--- src/rtl/can_bit_timing.sv ---
// can_bit_timing
//   CAN bit-timing logic. Synchronises the raw bus level, divides clk into
//   time quanta and walks each bit through SYNC -> SEG1 -> SEG2. It samples
//   the bus at the end of SEG1 and applies hard sync and resynchronisation
//   on recessive-to-dominant edges.
//
// Ports
//   clk          system clock; all logic on its rising edge
//   rst          synchronous reset, active low
//   rx           raw asynchronous bus level (1 = recessive)
//   hard_sync_en high while the bus is idle or in intermission; the next
//                falling edge then hard-syncs
//   brp          prescaler; one tq = brp+1 clk
//   tseg1        SEG1 length = tseg1+1 tq
//   tseg2        SEG2 length = tseg2+1 tq
//   sjw          resync jump width = sjw+1 tq
//   rx_bit       registered sampled bit
//   sample_point one-clk pulse, coincident with each new rx_bit value
//   tx_point     one-clk pulse in the first clk of every bit
//
// Handshake: none. sample_point and tx_point are single-cycle strobes that
// qualify rx_bit and the bit start; there is no back-pressure.
module can_bit_timing (
  input  logic       clk,
  input  logic       rst,
  input  logic       rx,
  input  logic       hard_sync_en,
  input  logic [5:0] brp,
  input  logic [3:0] tseg1,
  input  logic [2:0] tseg2,
  input  logic [1:0] sjw,
  output logic       rx_bit,
  output logic       sample_point,
  output logic       tx_point
);

  typedef enum logic [1:0] {
    ST_SYNC = 2'd0,
    ST_SEG1 = 2'd1,
    ST_SEG2 = 2'd2
  } state_t;

  state_t      state_q, state_d;
  logic        sync1_q, sync1_d;
  logic        rx_s_q, rx_s_d;
  logic        rx_prev_q, rx_prev_d;
  logic [5:0]  presc_q, presc_d;
  logic [4:0]  cnt_q, cnt_d;
  logic [4:0]  seg1_end_q, seg1_end_d;
  logic [2:0]  seg2_end_q, seg2_end_d;
  logic [5:0]  brp_l_q, brp_l_d;
  logic [3:0]  tseg1_l_q, tseg1_l_d;
  logic [2:0]  tseg2_l_q, tseg2_l_d;
  logic [1:0]  sjw_l_q, sjw_l_d;
  logic        used_q, used_d;
  logic        first_q, first_d;
  logic        rx_bit_q, rx_bit_d;
  logic        sample_q, sample_d;
  logic        tx_q, tx_d;

  logic        edge_det;
  logic        tq_en;
  logic        resync;
  logic        end_now;
  logic [4:0]  sjw_tq;
  logic [4:0]  inc;
  logic [4:0]  ext;
  logic [4:0]  remaining;
  logic [4:0]  seg1_end_n;
  logic [2:0]  seg2_end_n;
  logic        sample_due;

  assign edge_det   = rx_prev_q & ~rx_s_q;
  assign tq_en      = (presc_q == brp_l_q);
  assign sjw_tq     = {3'b000, sjw_l_q} + 5'd1;
  assign inc        = cnt_q + 5'd1;
  // SEG1 extension cannot exceed the number of tq already spent in SEG1.
  assign ext        = (inc < sjw_tq) ? inc : sjw_tq;
  // tq left in SEG2, counting the current one.
  assign remaining  = {2'b00, seg2_end_q} - cnt_q + 5'd1;
  assign sample_due = tq_en && (state_q == ST_SEG1) && (cnt_q == seg1_end_q);
  assign resync     = edge_det && rx_bit_q && !used_q;

  always_comb begin
    state_d    = state_q;
    sync1_d    = rx;
    rx_s_d     = sync1_q;
    rx_prev_d  = rx_s_q;
    presc_d    = presc_q;
    cnt_d      = cnt_q;
    seg1_end_d = seg1_end_q;
    seg2_end_d = seg2_end_q;
    brp_l_d    = brp_l_q;
    tseg1_l_d  = tseg1_l_q;
    tseg2_l_d  = tseg2_l_q;
    sjw_l_d    = sjw_l_q;
    used_d     = used_q;
    first_d    = 1'b0;
    rx_bit_d   = rx_bit_q;
    sample_d   = 1'b0;
    tx_d       = 1'b0;
    end_now    = 1'b0;
    seg1_end_n = seg1_end_q;
    seg2_end_n = seg2_end_q;

    if (first_q) begin
      // First clk out of reset is the SYNC entry: the SYNC tq starts now.
      tx_d = 1'b1;
    end else if (edge_det && hard_sync_en) begin
      state_d    = ST_SEG1;
      cnt_d      = 5'd0;
      presc_d    = 6'd0;
      brp_l_d    = brp;
      tseg1_l_d  = tseg1;
      tseg2_l_d  = tseg2;
      sjw_l_d    = sjw;
      seg1_end_d = {1'b0, tseg1};
      used_d     = 1'b1;
      tx_d       = 1'b1;
      if (sample_due) begin
        sample_d = 1'b1;
        rx_bit_d = rx_s_q;
      end
    end else begin
      presc_d = tq_en ? 6'd0 : presc_q + 6'd1;
      if (resync) begin
        used_d = 1'b1;
        case (state_q)
          ST_SEG1: seg1_end_n = seg1_end_q + ext;
          ST_SEG2: begin
            if (remaining > sjw_tq) seg2_end_n = seg2_end_q - sjw_tq[2:0];
            else end_now = 1'b1;
          end
          default: ;
        endcase
      end
      seg1_end_d = seg1_end_n;
      seg2_end_d = seg2_end_n;

      if (end_now) begin
        // Edge late in SEG2: this edge is the next bit's sync, so jump
        // straight into SEG1 without a SYNC tq.
        state_d    = ST_SEG1;
        cnt_d      = 5'd0;
        presc_d    = 6'd0;
        seg1_end_d = {1'b0, tseg1_l_q};
        tx_d       = 1'b1;
      end else if (tq_en) begin
        case (state_q)
          ST_SYNC: begin
            state_d    = ST_SEG1;
            cnt_d      = 5'd0;
            seg1_end_d = {1'b0, tseg1_l_q};
          end
          ST_SEG1: begin
            if (cnt_q == seg1_end_n) begin
              state_d    = ST_SEG2;
              cnt_d      = 5'd0;
              seg2_end_d = tseg2_l_q;
              sample_d   = 1'b1;
              rx_bit_d   = rx_s_q;
            end else begin
              cnt_d = inc;
            end
          end
          ST_SEG2: begin
            if (cnt_q == {2'b00, seg2_end_n}) begin
              state_d   = ST_SYNC;
              cnt_d     = 5'd0;
              brp_l_d   = brp;
              tseg1_l_d = tseg1;
              tseg2_l_d = tseg2;
              sjw_l_d   = sjw;
              used_d    = 1'b0;
              tx_d      = 1'b1;
            end else begin
              cnt_d = inc;
            end
          end
          default: state_d = ST_SYNC;
        endcase
      end
    end
  end

  always_ff @(posedge clk) begin
    if (!rst) begin
      state_q    <= ST_SYNC;
      sync1_q    <= 1'b1;
      rx_s_q     <= 1'b1;
      rx_prev_q  <= 1'b1;
      presc_q    <= 6'd0;
      cnt_q      <= 5'd0;
      seg1_end_q <= 5'd0;
      seg2_end_q <= 3'd0;
      // Reset parks the FSM in SYNC, so the configuration is captured here.
      brp_l_q    <= brp;
      tseg1_l_q  <= tseg1;
      tseg2_l_q  <= tseg2;
      sjw_l_q    <= sjw;
      used_q     <= 1'b0;
      first_q    <= 1'b1;
      rx_bit_q   <= 1'b1;
      sample_q   <= 1'b0;
      tx_q       <= 1'b0;
    end else begin
      state_q    <= state_d;
      sync1_q    <= sync1_d;
      rx_s_q     <= rx_s_d;
      rx_prev_q  <= rx_prev_d;
      presc_q    <= presc_d;
      cnt_q      <= cnt_d;
      seg1_end_q <= seg1_end_d;
      seg2_end_q <= seg2_end_d;
      brp_l_q    <= brp_l_d;
      tseg1_l_q  <= tseg1_l_d;
      tseg2_l_q  <= tseg2_l_d;
      sjw_l_q    <= sjw_l_d;
      used_q     <= used_d;
      first_q    <= first_d;
      rx_bit_q   <= rx_bit_d;
      sample_q   <= sample_d;
      tx_q       <= tx_d;
    end
  end

  assign rx_bit       = rx_bit_q;
  assign sample_point = sample_q;
  assign tx_point     = tx_q;

endmodule
--- config.mk ---
export PLATFORM = ihp-sg13g2
export DESIGN_NAME = can_bit_timing
export DESIGN_NICKNAME = d
export VERILOG_FILES = /design/src/rtl/can_bit_timing.sv
export SDC_FILE = /design/constraint.sdc
export NUM_CORES = 1
export LEC_CHECK = 0
export ABC_AREA = 1
export BUFFER_PORTS_ARGS = -buffer_cell sg13g2_buf_2
export CAP_MARGIN = 25
export CORE_MARGIN = 22
export CORE_UTILIZATION = 60
export DETAILED_ROUTE_END_ITERATION = 8
export GPL_TIMING_DRIVEN = 0
export HOLD_SLACK_MARGIN = 0.12
export PLACE_DENSITY = 0.81
export SLEW_MARGIN = 40
export SYNTH_ARGS = -nofsm -noshare
export SYNTH_HDL_FRONTEND = slang
export SYNTH_SLANG_ARGS = --single-unit
--- constraint.sdc ---
create_clock -name clk -period 2.5 [get_ports clk]
set_input_delay 0.375 -clock clk [delete_from_list [all_inputs] [get_ports clk]]
set_output_delay 0.375 -clock clk [all_outputs]
set_load 0.02 [all_outputs]
## Word-level counts from Yosys, hierarchy flattened

Index checks and enable logic that the tools add are counted.

| word-level totals | value |
|---|---|
| output and inout port bits | 3 |
| bits of input ports | 19 |
| register bits after elaboration | 44 |
| logic and storage cells | 155 |

| cells by class | value |
|---|---|
| equality and inequality tests | 15 |
| add/subtract/negate cells | 7 |
| mux-type cells | 91 |
| reductions and logical operators | 18 |
| order comparisons | 2 |
| bitwise operators | 5 |

Operators with widths:

| cell | count |
|---|---|
| $mux 5 | 14 |
| $mux 6 | 10 |
| $mux 3 | 16 |
| $mux 1 | 30 |
| $mux 4 | 7 |
| $mux 2 | 12 |
| $pmux 5 s3 | 1 |
| $add 5x1->5 const B | 2 |
| $eq 5x5->1 | 2 |
| $ne 3x1->1 const B | 3 |
| $add 6x1->6 const B | 1 |
| $eq 6x6->1 | 1 |
| $ne 2x2->1 const B | 3 |
| $pmux 2 s3 | 1 |
| $reduce_and 6->1 | 1 |
| $reduce_bool 2->1 | 3 |
| $add 5x5->5 | 1 |
| $eq 5x3->1 | 1 |
| $gt 5x3->1 | 1 |
| $logic_and 1x1->1 | 5 |
| $lt 5x3->1 | 1 |
| $reduce_and 5->1 | 1 |
| $reduce_bool 5->1 | 1 |
| $sub 3x5->5 | 1 |
| 16 further kinds | 19 |

## Depth between registers and ports, before layout

Gate-level depths: netlist of the first run.

| depth | value |
|---|---|
| word-level depth | 16 |
| depth in mapped cells | 24 |
| gate-level depth less buffers | 23 |

## Worst setup path after synthesis of the first run

No wires, ideal clock.

| timing | value |
|---|---|
| kind | reg-to-reg |
| from | register cnt_q[2] |
| to | register brp_l_q[0] |
| arrival time | 1.859 ns |
| setup slack | 0.522 ns |
| period minus slack after synthesis | 1.978 ns |
| library setup time | 0.118 ns |
| cell stages (with the launch flop) | 22 |
| path buffers | 2 |
| data required time | 2.382 ns |
| path through | dfrbpq_1 > buf_8 > xnor2_1 > xnor2_1 > nor2_1 > a21oi_2 > nand2_2 > nand2_1 > nand2_1 > nand3_1 > nand2_2 > nor2_2 > xor2_1 > nand4_1 > nor2_2 > nand2_2 > o21ai_1 > nand2_2 > nand2_2 > buf_8 > nand2_2 > nand2_1 |

| on the way | value |
|---|---|
| word-level cells in the longest chain between the ends | 11 |
| elaborated cells between the ends (all ways) | 17 |
| those cells by class | add/sub: 2; order compare: 1; eq/ne: 3; mux: 10; reduce/logical: 1 |

Ends and longest elaborated chain:

| what | RTL line | text |
|---|---|---|
| from (decl) | 48 | `logic [4:0] cnt_q, cnt_d;` |
| from (signal assigned) | 212 | `cnt_q <= cnt_d;` |
| $sub 3x5->5 | 80 | `assign remaining = {2'b00, seg2_end_q} - cnt_q + 5'd1;` |
| $add 5x1->5 | 80 |  |
| $gt 5x3->1 | 131 | `if (remaining > sjw_tq) seg2_end_n = seg2_end_q - sjw_tq[2:0];` |
| $mux 3 | 131 |  |
| $mux 3 | 128 | `case (state_q)` |
| $mux 3 | 126 | `if (resync) begin` |
| $mux 3 | 109 | `end else if (edge_det && hard_sync_en) begin` |
| $mux 3 | 106 | `if (first_q) begin` |
| $eq 5x3->1 | 167 | `if (cnt_q == {2'b00, seg2_end_n}) begin` |
| $ne 3x1->1 (no source line) | -- |  |
| $reduce_and 5->1 (no source line) * | -- |  |
| to (signal assigned) | 197 | `brp_l_q <= brp;` |
| to (signal assigned) | 215 | `brp_l_q <= brp_l_d;` |
| to (decl) | 51 | `logic [5:0] brp_l_q, brp_l_d;` |

Mark *: on every way between the ends. The rest lies on a longest branch, timed or not. The select of a mux whose other input is x is not followed.
A chain may end at the register's enable or synchronous reset.

## Worst setup path after layout of the first run

| timing | value |
|---|---|
| from | register seg2_end_q[0] |
| to | register brp_l_q[1] |

| on the way | value |
|---|---|
| word-level cells in the longest chain between the ends | 11 |
| elaborated cells between the ends (all ways) | 18 |
| those cells by class | add/sub: 3; order compare: 1; eq/ne: 3; mux: 10; reduce/logical: 1 |

Ends and longest elaborated chain:

| what | RTL line | text |
|---|---|---|
| from (decl) | 50 | `logic [2:0] seg2_end_q, seg2_end_d;` |
| from (signal assigned) | 214 | `seg2_end_q <= seg2_end_d;` |
| $sub 3x5->5 | 80 |  |
| $add 5x1->5 | 80 |  |
| $gt 5x3->1 | 131 |  |
| $mux 3 | 131 |  |
| $mux 3 | 128 |  |
| $mux 3 | 126 |  |
| $mux 3 | 109 |  |
| $mux 3 | 106 |  |
| $eq 5x3->1 | 167 |  |
| $ne 3x1->1 (no source line) | -- |  |
| $reduce_and 5->1 (no source line) * | -- |  |

Marks and branches as above.

==> results of run 1 <==
## cells in the mapped netlist
cell type,n
nand2_1,71
nand3_1,49
dfrbpq_1,44
a21oi_1,35
inv_1,34
nor2_1,29
xnor2_1,22
nand2_2,21
o21ai_1,20
nand4_1,9
nor2b_1,9
nand2b_1,8
buf_1,7
xor2_1,7
nor3_1,6
buf_8,4
and3_1,3
a21o_1,2
a21oi_2,2
nor2_2,2
a221oi_1,1
and2_1,1
buf_2,1
inv_2,1
nand3b_1,1
nor4_1,1
tiehi,1
## kinds of logic after synthesis
kind of cell | count (synthesis) | share of synthesized area, %
AOI/OAI and AO/OA | 60 | 10.72
other | 1 | 0.1370
DFF | 44 | 40.70
buffers and inverters | 47 | 6.543
xor gates and xnor gates | 29 | 7.948
and+or+nand+nor | 210 | 33.95
## flip-flops by register name, indices dropped and copies added (netlist names), 2 cells and up
name        cells
brp_l_q         6
seg1_end_q      5
tseg1_l_q       4
cnt_q           5
seg2_end_q      3
sjw_l_q         2
tseg2_l_q       3
state_q         2
presc_q         6
## repair_timing
item / in CTS / in global routing
gates cloned: 0 / 0
gates resized for setup: 4 / 27
setup endpoints to repair: 22 / 27
setup buffers: 7 / 19
pin swaps: 1 / 18
## power groups by stage
| stage | Combinational, mW | Sequential, mW | Clock (mW) |
|---|---|---|---|
| floorplan | 0.126 | 1.01 | 0 |
| global placement | 0.160 | 1.01 | 0 |
| detailed placement | 0.169 | 1.02 | 0 |
| CTS | 0.175 | 1.00 | 0.306 |
| global route | 0.214 | 1.01 | 0.330 |
| finish | 0.193 | 1.01 | 0.297 |
## how the worst max path moves through the flow
stage                            end
final                     brp_l_q[1]
after global routing      state_q[1]
after CTS                 brp_l_q[1]
after detailed placement  brp_l_q[4]
after global placement    brp_l_q[4]
after floorplan           brp_l_q[0]
## area by class of cell
class	instances	area, µm²
multi-input combinational	299	2849
sequential	44	2161
fill	412	2150
timing repair buffer	56	495.3
tie	44	319.3
inverter	35	194.1
buffer	12	170.6
clock buffer	9	130.6
clock inverter	4	21.77
## routing by layer
layer / up-vias / GRT usage [%]
Metal5: - / 0
Metal4: 2 / 0.09735
Metal3: 112 / 10.78
Metal2: 1259 / 19.88
Metal1: 1497 / -
## stage by stage
step	setup WS (ns)	cells	power, mW
detailed placement	-0.2805	464	1.185
global route	-0.04971	503	1.552
finish	0.1253	503	1.495
floorplan	0.5222	434	1.136
CTS	0.004438	484	1.484
global placement	0.009732	455	1.175
==> run metrics, run 1 <==
Avg Inst Size Synth=13.55 µm²; TAP cells=0; post-route setup TNS=0 ns; crit path max-delay cell type=dfrbpq_1; Synth area leaders=dfrbpq_1 (41%), nand2_1 (9.7%), nand3_1 (8.4%); FMAX=between 0.4 and 0.5 GHz; commonest non-fill, non-tap cell in the layout=nand2_1; clk root buf=buf_4; Syn Inst Count=~390; Sequential Power Share=67.3%; sequential area share after synthesis=roughly 41%; CP startpoint=seg2_end_q[0]; Reg-to-Reg End=brp_l_q[1]; sw power=0.2935 mW; biggest area consumer among synthesized cells=dfrbpq_1; design area=around 6300 µm²; Final Util=around 75%; flop2flop setup slack=0.13 ns; status=complete, no violations; Layout area overhead=19.73%; Vias=approximately 2900; R2R Path Start=seg2_end_q[0]; max-fanout violation count=0; remaining global-route overflow=0; Worst-Margin Slew=0.4602 ns; first-pass GRT wire length=approximately 16000 µm; largest net degree at the start of global routing=9; hold path start=rx_s_d; Nets=520; drt wl/cell=about 21 µm; Routed Wire Length=around 10000 µm; Distinct cells, synth=27; DPL Wire Length=7965 µm; Max-slew headroom=between 80% and 90%; Synth top area share=about two fifths; Top Family by Delay on Critical Path=simple AND/OR/NAND/NOR gates; crit end category=register; vias in the first global route=2755; worst hold slack=0.2728 ns; Max-Cap Viols=0; DRC viols=0; hold-fix buffers at CTS=0; clock buffer depth=2; Metal3 WL=around 4200 µm; clock-pin slew on the worst setup and hold paths=approximately 0.050 ns; total track usage=under 10%; Core ar.=8491 µm²; Die W=approximately 140 µm; Comb power frac=12.9%; Worst Path Arrival=2.48 ns; Starting Density=between 60% and 70%; share of layout cells above drive strength 1=16.90%; synthesized area=approximately 5300 µm²; dpl cell area=between 5000 and 6000 µm²; CTS tree=built; n_diodes=0; Chip Height=~140 µm; worst setup path category=reg2reg; Yosys Warn Count=1; Net Sw Frac=about a fifth; initial antenna violation count=0; Pleak=between 150 and 200 nW; Metal2 WL=about 5500 µm; Pwr Density=235.8 nW/µm²; DR vias/cell=5.706; GPL Wtd Cong=0.4976; Hold Path Stages=1; worst vdd ir=~4.6 mV; WP data required=2.61 ns; internal power=about 1.2 mW; H-tree depth=3; Hold EP=rx_prev_d; port buffer count=21; WP buf/inv=4; clock power share=19.8%; most frequent cells in the layout=nand2_1 (65), nand3_1 (49), tiehi (44); Tcrit/Tclk final=between 90% and 100%; Num CTS Buffers=9; Startpoint Class=register; # clock sinks=44; DR pass1 iterations=4; flops & latches, synth=44; CP max stage delay=around 0.25 ns; crit-path cells=nor2b_1 -> nor2_1 -> a21oi_1 -> o21ai_1 -> o21ai_1 -> nand3_1 -> nand2_2 -> buf_1 -> nand2_1 -> o21ai_1 -> xnor2_1 -> nor2_2 -> nand2_2 -> o21ai_1 -> nand2_2 -> buf_2 -> buf_8 -> buf_8 -> nand3_1 -> nand2_1; hold violation total from the final report=0; Die ar.=19030 µm²; Iteration-0 DRC Markers=between 200 and 250; Most common cell on crit path=o21ai_1; Metal4 routed WL=651 µm; final setup skew=around 0.0082 ns; Top Ports=22; row count=24; final-report max-slew violation count=0; fin crit period=about 2.4 ns; HP Class=reg2reg; Critical Path Stages=20; worst reg2reg path depth=20; Post-DRT Antenna Nets=0; CP max FO=8; highest routing layer actually used=Metal5; Worst-Skew Late Latency=0.23 ns; endpoints failing setup=0
No activity file was read; power rests on OpenSTA's default activity.
==> inputs of run 2 (changes only) <==
ABC_AREA = unset   (was 1)
==> run metrics, run 2 <==
CP max FO=8 (unchanged); final setup skew=0.007711 ns (-0.0004550 ns); CTS tree=built; DRC viols=0 (unchanged); commonest non-fill, non-tap cell in the layout=buf_1; clk root buf=buf_4; Top Family by Delay on Critical Path=compound AO/OA/AOI/OAI gates; synth cell count leaders=dfrbpq_1 (44), nand2b_1 (40), nand3_1 (36); top flop regs=brp_l_q: 6 flops, presc_q: 6 flops; sequential area share after synthesis=32.29% (-8.4 points); endpoints failing setup=0 (unchanged); Post-DRT Antenna Nets=0 (unchanged); clock buffer depth=2 (unchanged); CP max stage delay=0.34 ns (+0.09 ns); Routed Wire Length=14630 µm (+41%); Nets=606 (+17%); share of layout cells above drive strength 1=11.71% (-5.2 points); row count=27 (+13%); WP data required=2.62 ns (about the same); Avg Inst Size Synth=14.08 µm² (+4.0%); Num CTS Buffers=9 (unchanged); HP Class=in2reg; Worst Path Arrival=2.51 ns (+0.03 ns); max-fanout violation count=0 (unchanged); vias in the first global route=3574 (+30%); most frequent cells in the layout=buf_1 (55), dfrbpq_1 (44), tiehi (44); flops & latches, synth=44 (unchanged); Iteration-0 DRC Markers=370 (+52%); Placed Cells=565 (+22%); Main synth FF type=dfrbpq_1; Worst-Margin Slew=0.3613 ns (-0.09888 ns); Pwr Density=197.2 nW/µm² (-16%); largest net degree at the start of global routing=9 (unchanged); Tot Pwr=1.504 mW (+0.56%); crit-path cells=buf_8 -> buf_2 -> buf_1 -> nand2b_1 -> a21oi_1 -> o21ai_1 -> a21o_1 -> a221oi_1 -> o21ai_1 -> a21o_1 -> buf_1 -> buf_1 -> or4_2 -> a22oi_1 -> nand2b_1; Most common cell on crit path=buf_1; # clock sinks=44 (unchanged); GPL Wtd Cong=0.4844 (-2.7%); Synth top area share=32.29% (-8.4 points); Syn Inst Count=474 (+21%); crit path max-delay cell type=a221oi_1; final-report max-slew violation count=0 (unchanged); biggest area consumer among synthesized cells=dfrbpq_1; crit end category=register; Yosys Warn Count=1 (unchanged); Startpoint Class=register; Top Ports=22 (unchanged); Core ar.=10730 µm² (+26%); worst setup path category=reg2reg; Layout area overhead=14.24%; Tcrit/Tclk final=95.66% (+0.68 points); hold violation total from the final report=0 (unchanged); WP buf/inv=5 (+1); Synth area leaders=dfrbpq_1 (32%), nand2b_1 (5.4%), nand3_1 (4.9%); Max-slew headroom=85.59% (+3.9 points); drt wl/cell=24.84 µm (+20%); synthesized area=6675 µm² (+26%); worst vdd ir=3.115 mV (-32%); fin cells=589 (+17%); first-pass GRT wire length=22850 µm (+41%); Die W=149.5 µm (+8.4%); DPL Wire Length=11550 µm (+45%); DR vias/cell=6.523 (+14%); DR pass1 iterations=5 (+1); status=complete, no violations; clock-pin slew on the worst setup and hold paths=0.05 ns (about the same); Distinct cells, synth=37 (+37%); Starting Density=62.22% (-0.15 points); Worst-Skew Late Latency=0.23 ns (about the same); top-count cell post-synth=dfrbpq_1; Die ar.=22340 µm² (+17%); n_diodes=0 (unchanged); H-tree depth=3 (unchanged); Final Util=71.08% (-3.6 points); Max-Cap Viols=0 (unchanged); Pleak=228.0 nW (+39%); total track usage=9.004% (+1.6 points); Chip Height=149.5 µm (+8.4%); Vias=3842 (+34%); initial antenna violation count=0 (unchanged); FMAX=0.4181 GHz (-0.71%); fin crit period=2.392 ns (+0.01688 ns); TAP cells=0 (unchanged); remaining global-route overflow=0 (unchanged); port buffer count=20 (-4.8%)
-- run 2: changes by cell type in the layout (fill, tap and decap cells not counted), moves of 18 or more --
cell	before	now
a221oi_1	1	21
and2_1	1	25
buf_1	37	55
inv_1	37	14
nand2_1	65	29
nand2_2	27	1
nand2b_1	8	40
-- run 2: worst register-to-register path, stage delays in order, from the launching register on --
cell and delay (ns):
dfrbpq_1 0.19, buf_8 0.08, buf_2 0.09, buf_1 0.19, nand2b_1 0.12, a21oi_1 0.13, o21ai_1 0.08, a21o_1 0.15
a221oi_1 0.34, o21ai_1 0.15, a21o_1 0.14, buf_1 0.08, buf_1 0.14, or4_2 0.25, a22oi_1 0.08, nand2b_1 0.08
-- run 2: final timing paths --
check	startpoint	end	slack, ns	cells after the start
setup / recovery	cnt_q[1]	cnt_q[4]	0.11	15
hold / removal	rx	rx_s_d	0.30	2
setup reg to reg	cnt_q[1]	cnt_q[4]	0.11	15
hold reg to reg	rx_s_d	rx_prev_d	0.31	1
-- run 2: metrics by stage --
step	instance area, µm²	setup WS, ns	hold slack (ns)	TNS (ns)
global route	7626	-0.05168	0.2701	-0.06767
floorplan	6987	0.6015	0.2526	0
CTS	7541	0.004292	0.2818	0
global placement	7169	0.2389	0.2545	0
detailed placement	7372	-0.07268	0.2913	-0.3139
finish	7626	0.1084	0.2992	0
-- run 2: final cells by class --
| type | instances | area, µm² |
|---|---|---|
| repair buffers | 59 | 473.6 |
| clock inverters | 4 | 21.77 |
| clock buffers | 9 | 130.6 |
| tie cells | 44 | 319.3 |
| inverters | 11 | 61.69 |
| plain buffers | 43 | 558.8 |
| flip-flops and latches | 44 | 2156 |
| multi-input cells | 375 | 3905 |
| fillers | 555 | 3103 |
-- run 2: logic make-up after synthesis --
kind of cell	count (synthesis)	synth area share, %
AO/OA/AOI/OAI	89	14.62
AND/OR/NAND/NOR	245	33.95
multiplexers	14	3.860
buffers and inverters	54	9.297
XOR/XNOR	27	5.872
other	1	0.1087
flip-flops	44	32.29
-- run 2: where the power goes --
| part | switching (mW) | internal, mW |
|---|---|---|
| registers | 0.0234 | 0.982 |
| clock network | 0.167 | 0.137 |
| logic | 0.104 | 0.0896 |
-- run 2: metal layers --
layer	wire, µm	up-vias	part of all wire, %	global-route usage (%)
Metal1	-	1890	-	-
Metal2	7598	1724	52	24.40
Metal3	5762	219	39	12.82
Metal4	1222	9	8.4	0.2735
Metal5	50	-	0.34	0
-- run 2: what timing repair did --
action	in CTS	in global routing
hold endpoints to repair	0	0
endpoints found under the setup margin	13	21
hold buffers	0	0
gates resized for setup	0	4
setup buffers	2	9
pin swaps	1	6
==> inputs of run 3 (changes only) <==
CORE_ASPECT_RATIO = 1.25   (was unset)
CTS_CLUSTER_DIAMETER = 40   (was unset)
==> run metrics, run 3 (synthesis results as in run 2) <==
worst slack, placed=-0.1021 ns (-0.02937 ns); RSZ-0062 raised after global routing=true; worst hold slack=0.2680 ns (-0.03123 ns); flop2flop setup slack=0.12 ns (about the same); port buffer count=20 (unchanged); hold-fix buffers at CTS=0 (unchanged); Pleak=247.8 nW (+8.7%); crit end category=register; max-fanout violation count=0 (unchanged); hold violation total from the final report=0 (unchanged); Die W=138.3 µm (-7.4%); Tcrit/Tclk final=95.35% (-0.32 points); row count=31 (+15%); clock-pin slew on the worst setup and hold paths=0.05 ns (about the same); n_diodes=0 (unchanged); CTS tree=built; remaining global-route overflow=0 (unchanged); total track usage=8.846% (-0.16 points); status=complete, no violations; first-pass GRT wire length=22760 µm (-0.41%); Nets=605 (-0.17%); worst vdd ir=4.331 mV (+39%); Final Util=69.12% (-2.0 points); Worst-Skew Late Latency=0.23 ns (about the same); Worst-Margin Slew=0.3498 ns (-0.01148 ns); top flop regs=brp_l_q: 6 flops, presc_q: 6 flops; initial antenna violation count=0 (unchanged); TAP cells=0 (unchanged); HP Class=reg2reg; Top Ports=22 (unchanged); vias in the first global route=3638 (+1.8%); WP data required=2.60 ns (-0.02 ns); R2R Path Start=cnt_q[2]; fin crit period=2.384 ns (-0.007948 ns); largest net degree at the start of global routing=9 (unchanged); Post-DRT Antenna Nets=0 (unchanged); clk root buf=buf_4; Tot Pwr=1.498 mW (-0.38%); share of layout cells above drive strength 1=12.07% (+0.36 points); slack of the critical path=0.1163 ns (+0.007948 ns); Worst Path Arrival=2.49 ns (-0.02 ns); DR vias/cell=6.563 (+0.61%); FMAX=0.4195 GHz (+0.33%); # clock sinks=44 (unchanged); Vias=3859 (+0.44%); hold path start=rx_s_d; fill count=579 (+4.3%); H-tree depth=3 (unchanged); CP max FO=8 (unchanged); drt wl/cell=24.44 µm (-1.6%); Layout area overhead=14.16% (about the same); Pwr Density=196.6 nW/µm² (-0.31%); final-report max-slew violation count=0 (unchanged); DRC viols=0 (unchanged); commonest non-fill, non-tap cell in the layout=buf_1; Chip Height=161.9 µm (+8.3%); CP startpoint=cnt_q[2]; Routed Wire Length=14370 µm (-1.8%); endpoints failing setup=0 (unchanged); Hold Path Stages=1 (-1); final setup skew=0.004922 ns (-0.002789 ns); Die ar.=22400 µm² (+0.26%); Core ar.=11020 µm² (+2.8%); Hold EP=rx_prev_d; DR pass1 iterations=5 (unchanged); Iteration-0 DRC Markers=387 (+4.6%); post-route setup TNS=0 ns (unchanged); Max-Cap Viols=0 (unchanged); worst setup path category=reg2reg; Reg-to-Reg End=sjw_l_q[1]; most frequent cells in the layout=buf_1 (52), dfrbpq_1 (44), tiehi (44); DPL Wire Length=11460 µm (-0.76%); Starting Density=60.55% (-1.7 points); GPL Wtd Cong=0.4872 (+0.58%); worst reg2reg path depth=15 (unchanged); Startpoint Class=register; Num CTS Buffers=9 (unchanged); Max-slew headroom=86.05% (+0.46 points); clock buffer depth=2 (unchanged)
[run 3: worst max path at each step]
stage                         to  slack [ns]  cells after the start
floorplan                 rx_bit        0.60                     11
global placement      sjw_l_q[1]        0.26                     14
detailed placement  tseg2_l_q[0]       -0.10                     16
CTS                       rx_bit        0.01                     12
global route              rx_bit       -0.04                     13
finish                sjw_l_q[1]        0.12                     15
[run 3: cell type report]
class                   count  area, µm²  share of cell area [%]
flip-flops and latches     44       2156                   28.29
tie cells                  44      319.3                   4.190
multi-input cells         375       3903                   51.21
inverters                  11      61.69                  0.8095
plain buffers              43      558.8                   7.333
clock inverters             4      21.77                  0.2857
repair buffers             58      469.9                   6.167
clock buffers               9      130.6                   1.714
[run 3: critical path: stages, from the launching register on]
cell and delay (ns):
dfrbpq_1 0.23, buf_8 0.10, buf_1 0.16, xnor2_1 0.16, a221oi_1 0.15, a22oi_1 0.15
a22oi_1 0.23, or4_1 0.15, nand4_1 0.11, buf_2 0.11, nand4_1 0.06, buf_1 0.12
buf_4 0.11, buf_1 0.17, nand4_1 0.16, nand3_1 0.07
[run 3: metal layers]
layer	vias up	wire length (µm)	track usage [%]
Metal4	6	1438	0.5489
Metal3	229	5272	10.96
Metal1	1887	-	-
Metal5	-	15	0
Metal2	1737	7642	26.03
[run 3: stage by stage]
step | cells | instance area, µm²
2_1_floorplan | 517 | 6987
3_3_place_gp | 537 | 7169
3_5_place_dp | 565 | 7372
4_1_cts | 580 | 7541
5_1_grt | 588 | 7620
6_report | 588 | 7620
[run 3: repair_timing]
| action | CTS | global route |
|---|---|---|
| setup buffers | 2 | 8 |
| hold endpoints to repair | 0 | 0 |
| pin swaps | 1 | 6 |
| gates cloned | 0 | 0 |
| setup endpoints to repair | 14 | 20 |
| resized for setup | 0 | 6 |
[run 3: power breakdown]
group | internal, mW | total, mW | switching, mW
logic | 0.0896 | 0.194 | 0.104
registers | 0.982 | 1.01 | 0.0234
clock network | 0.137 | 0.299 | 0.161
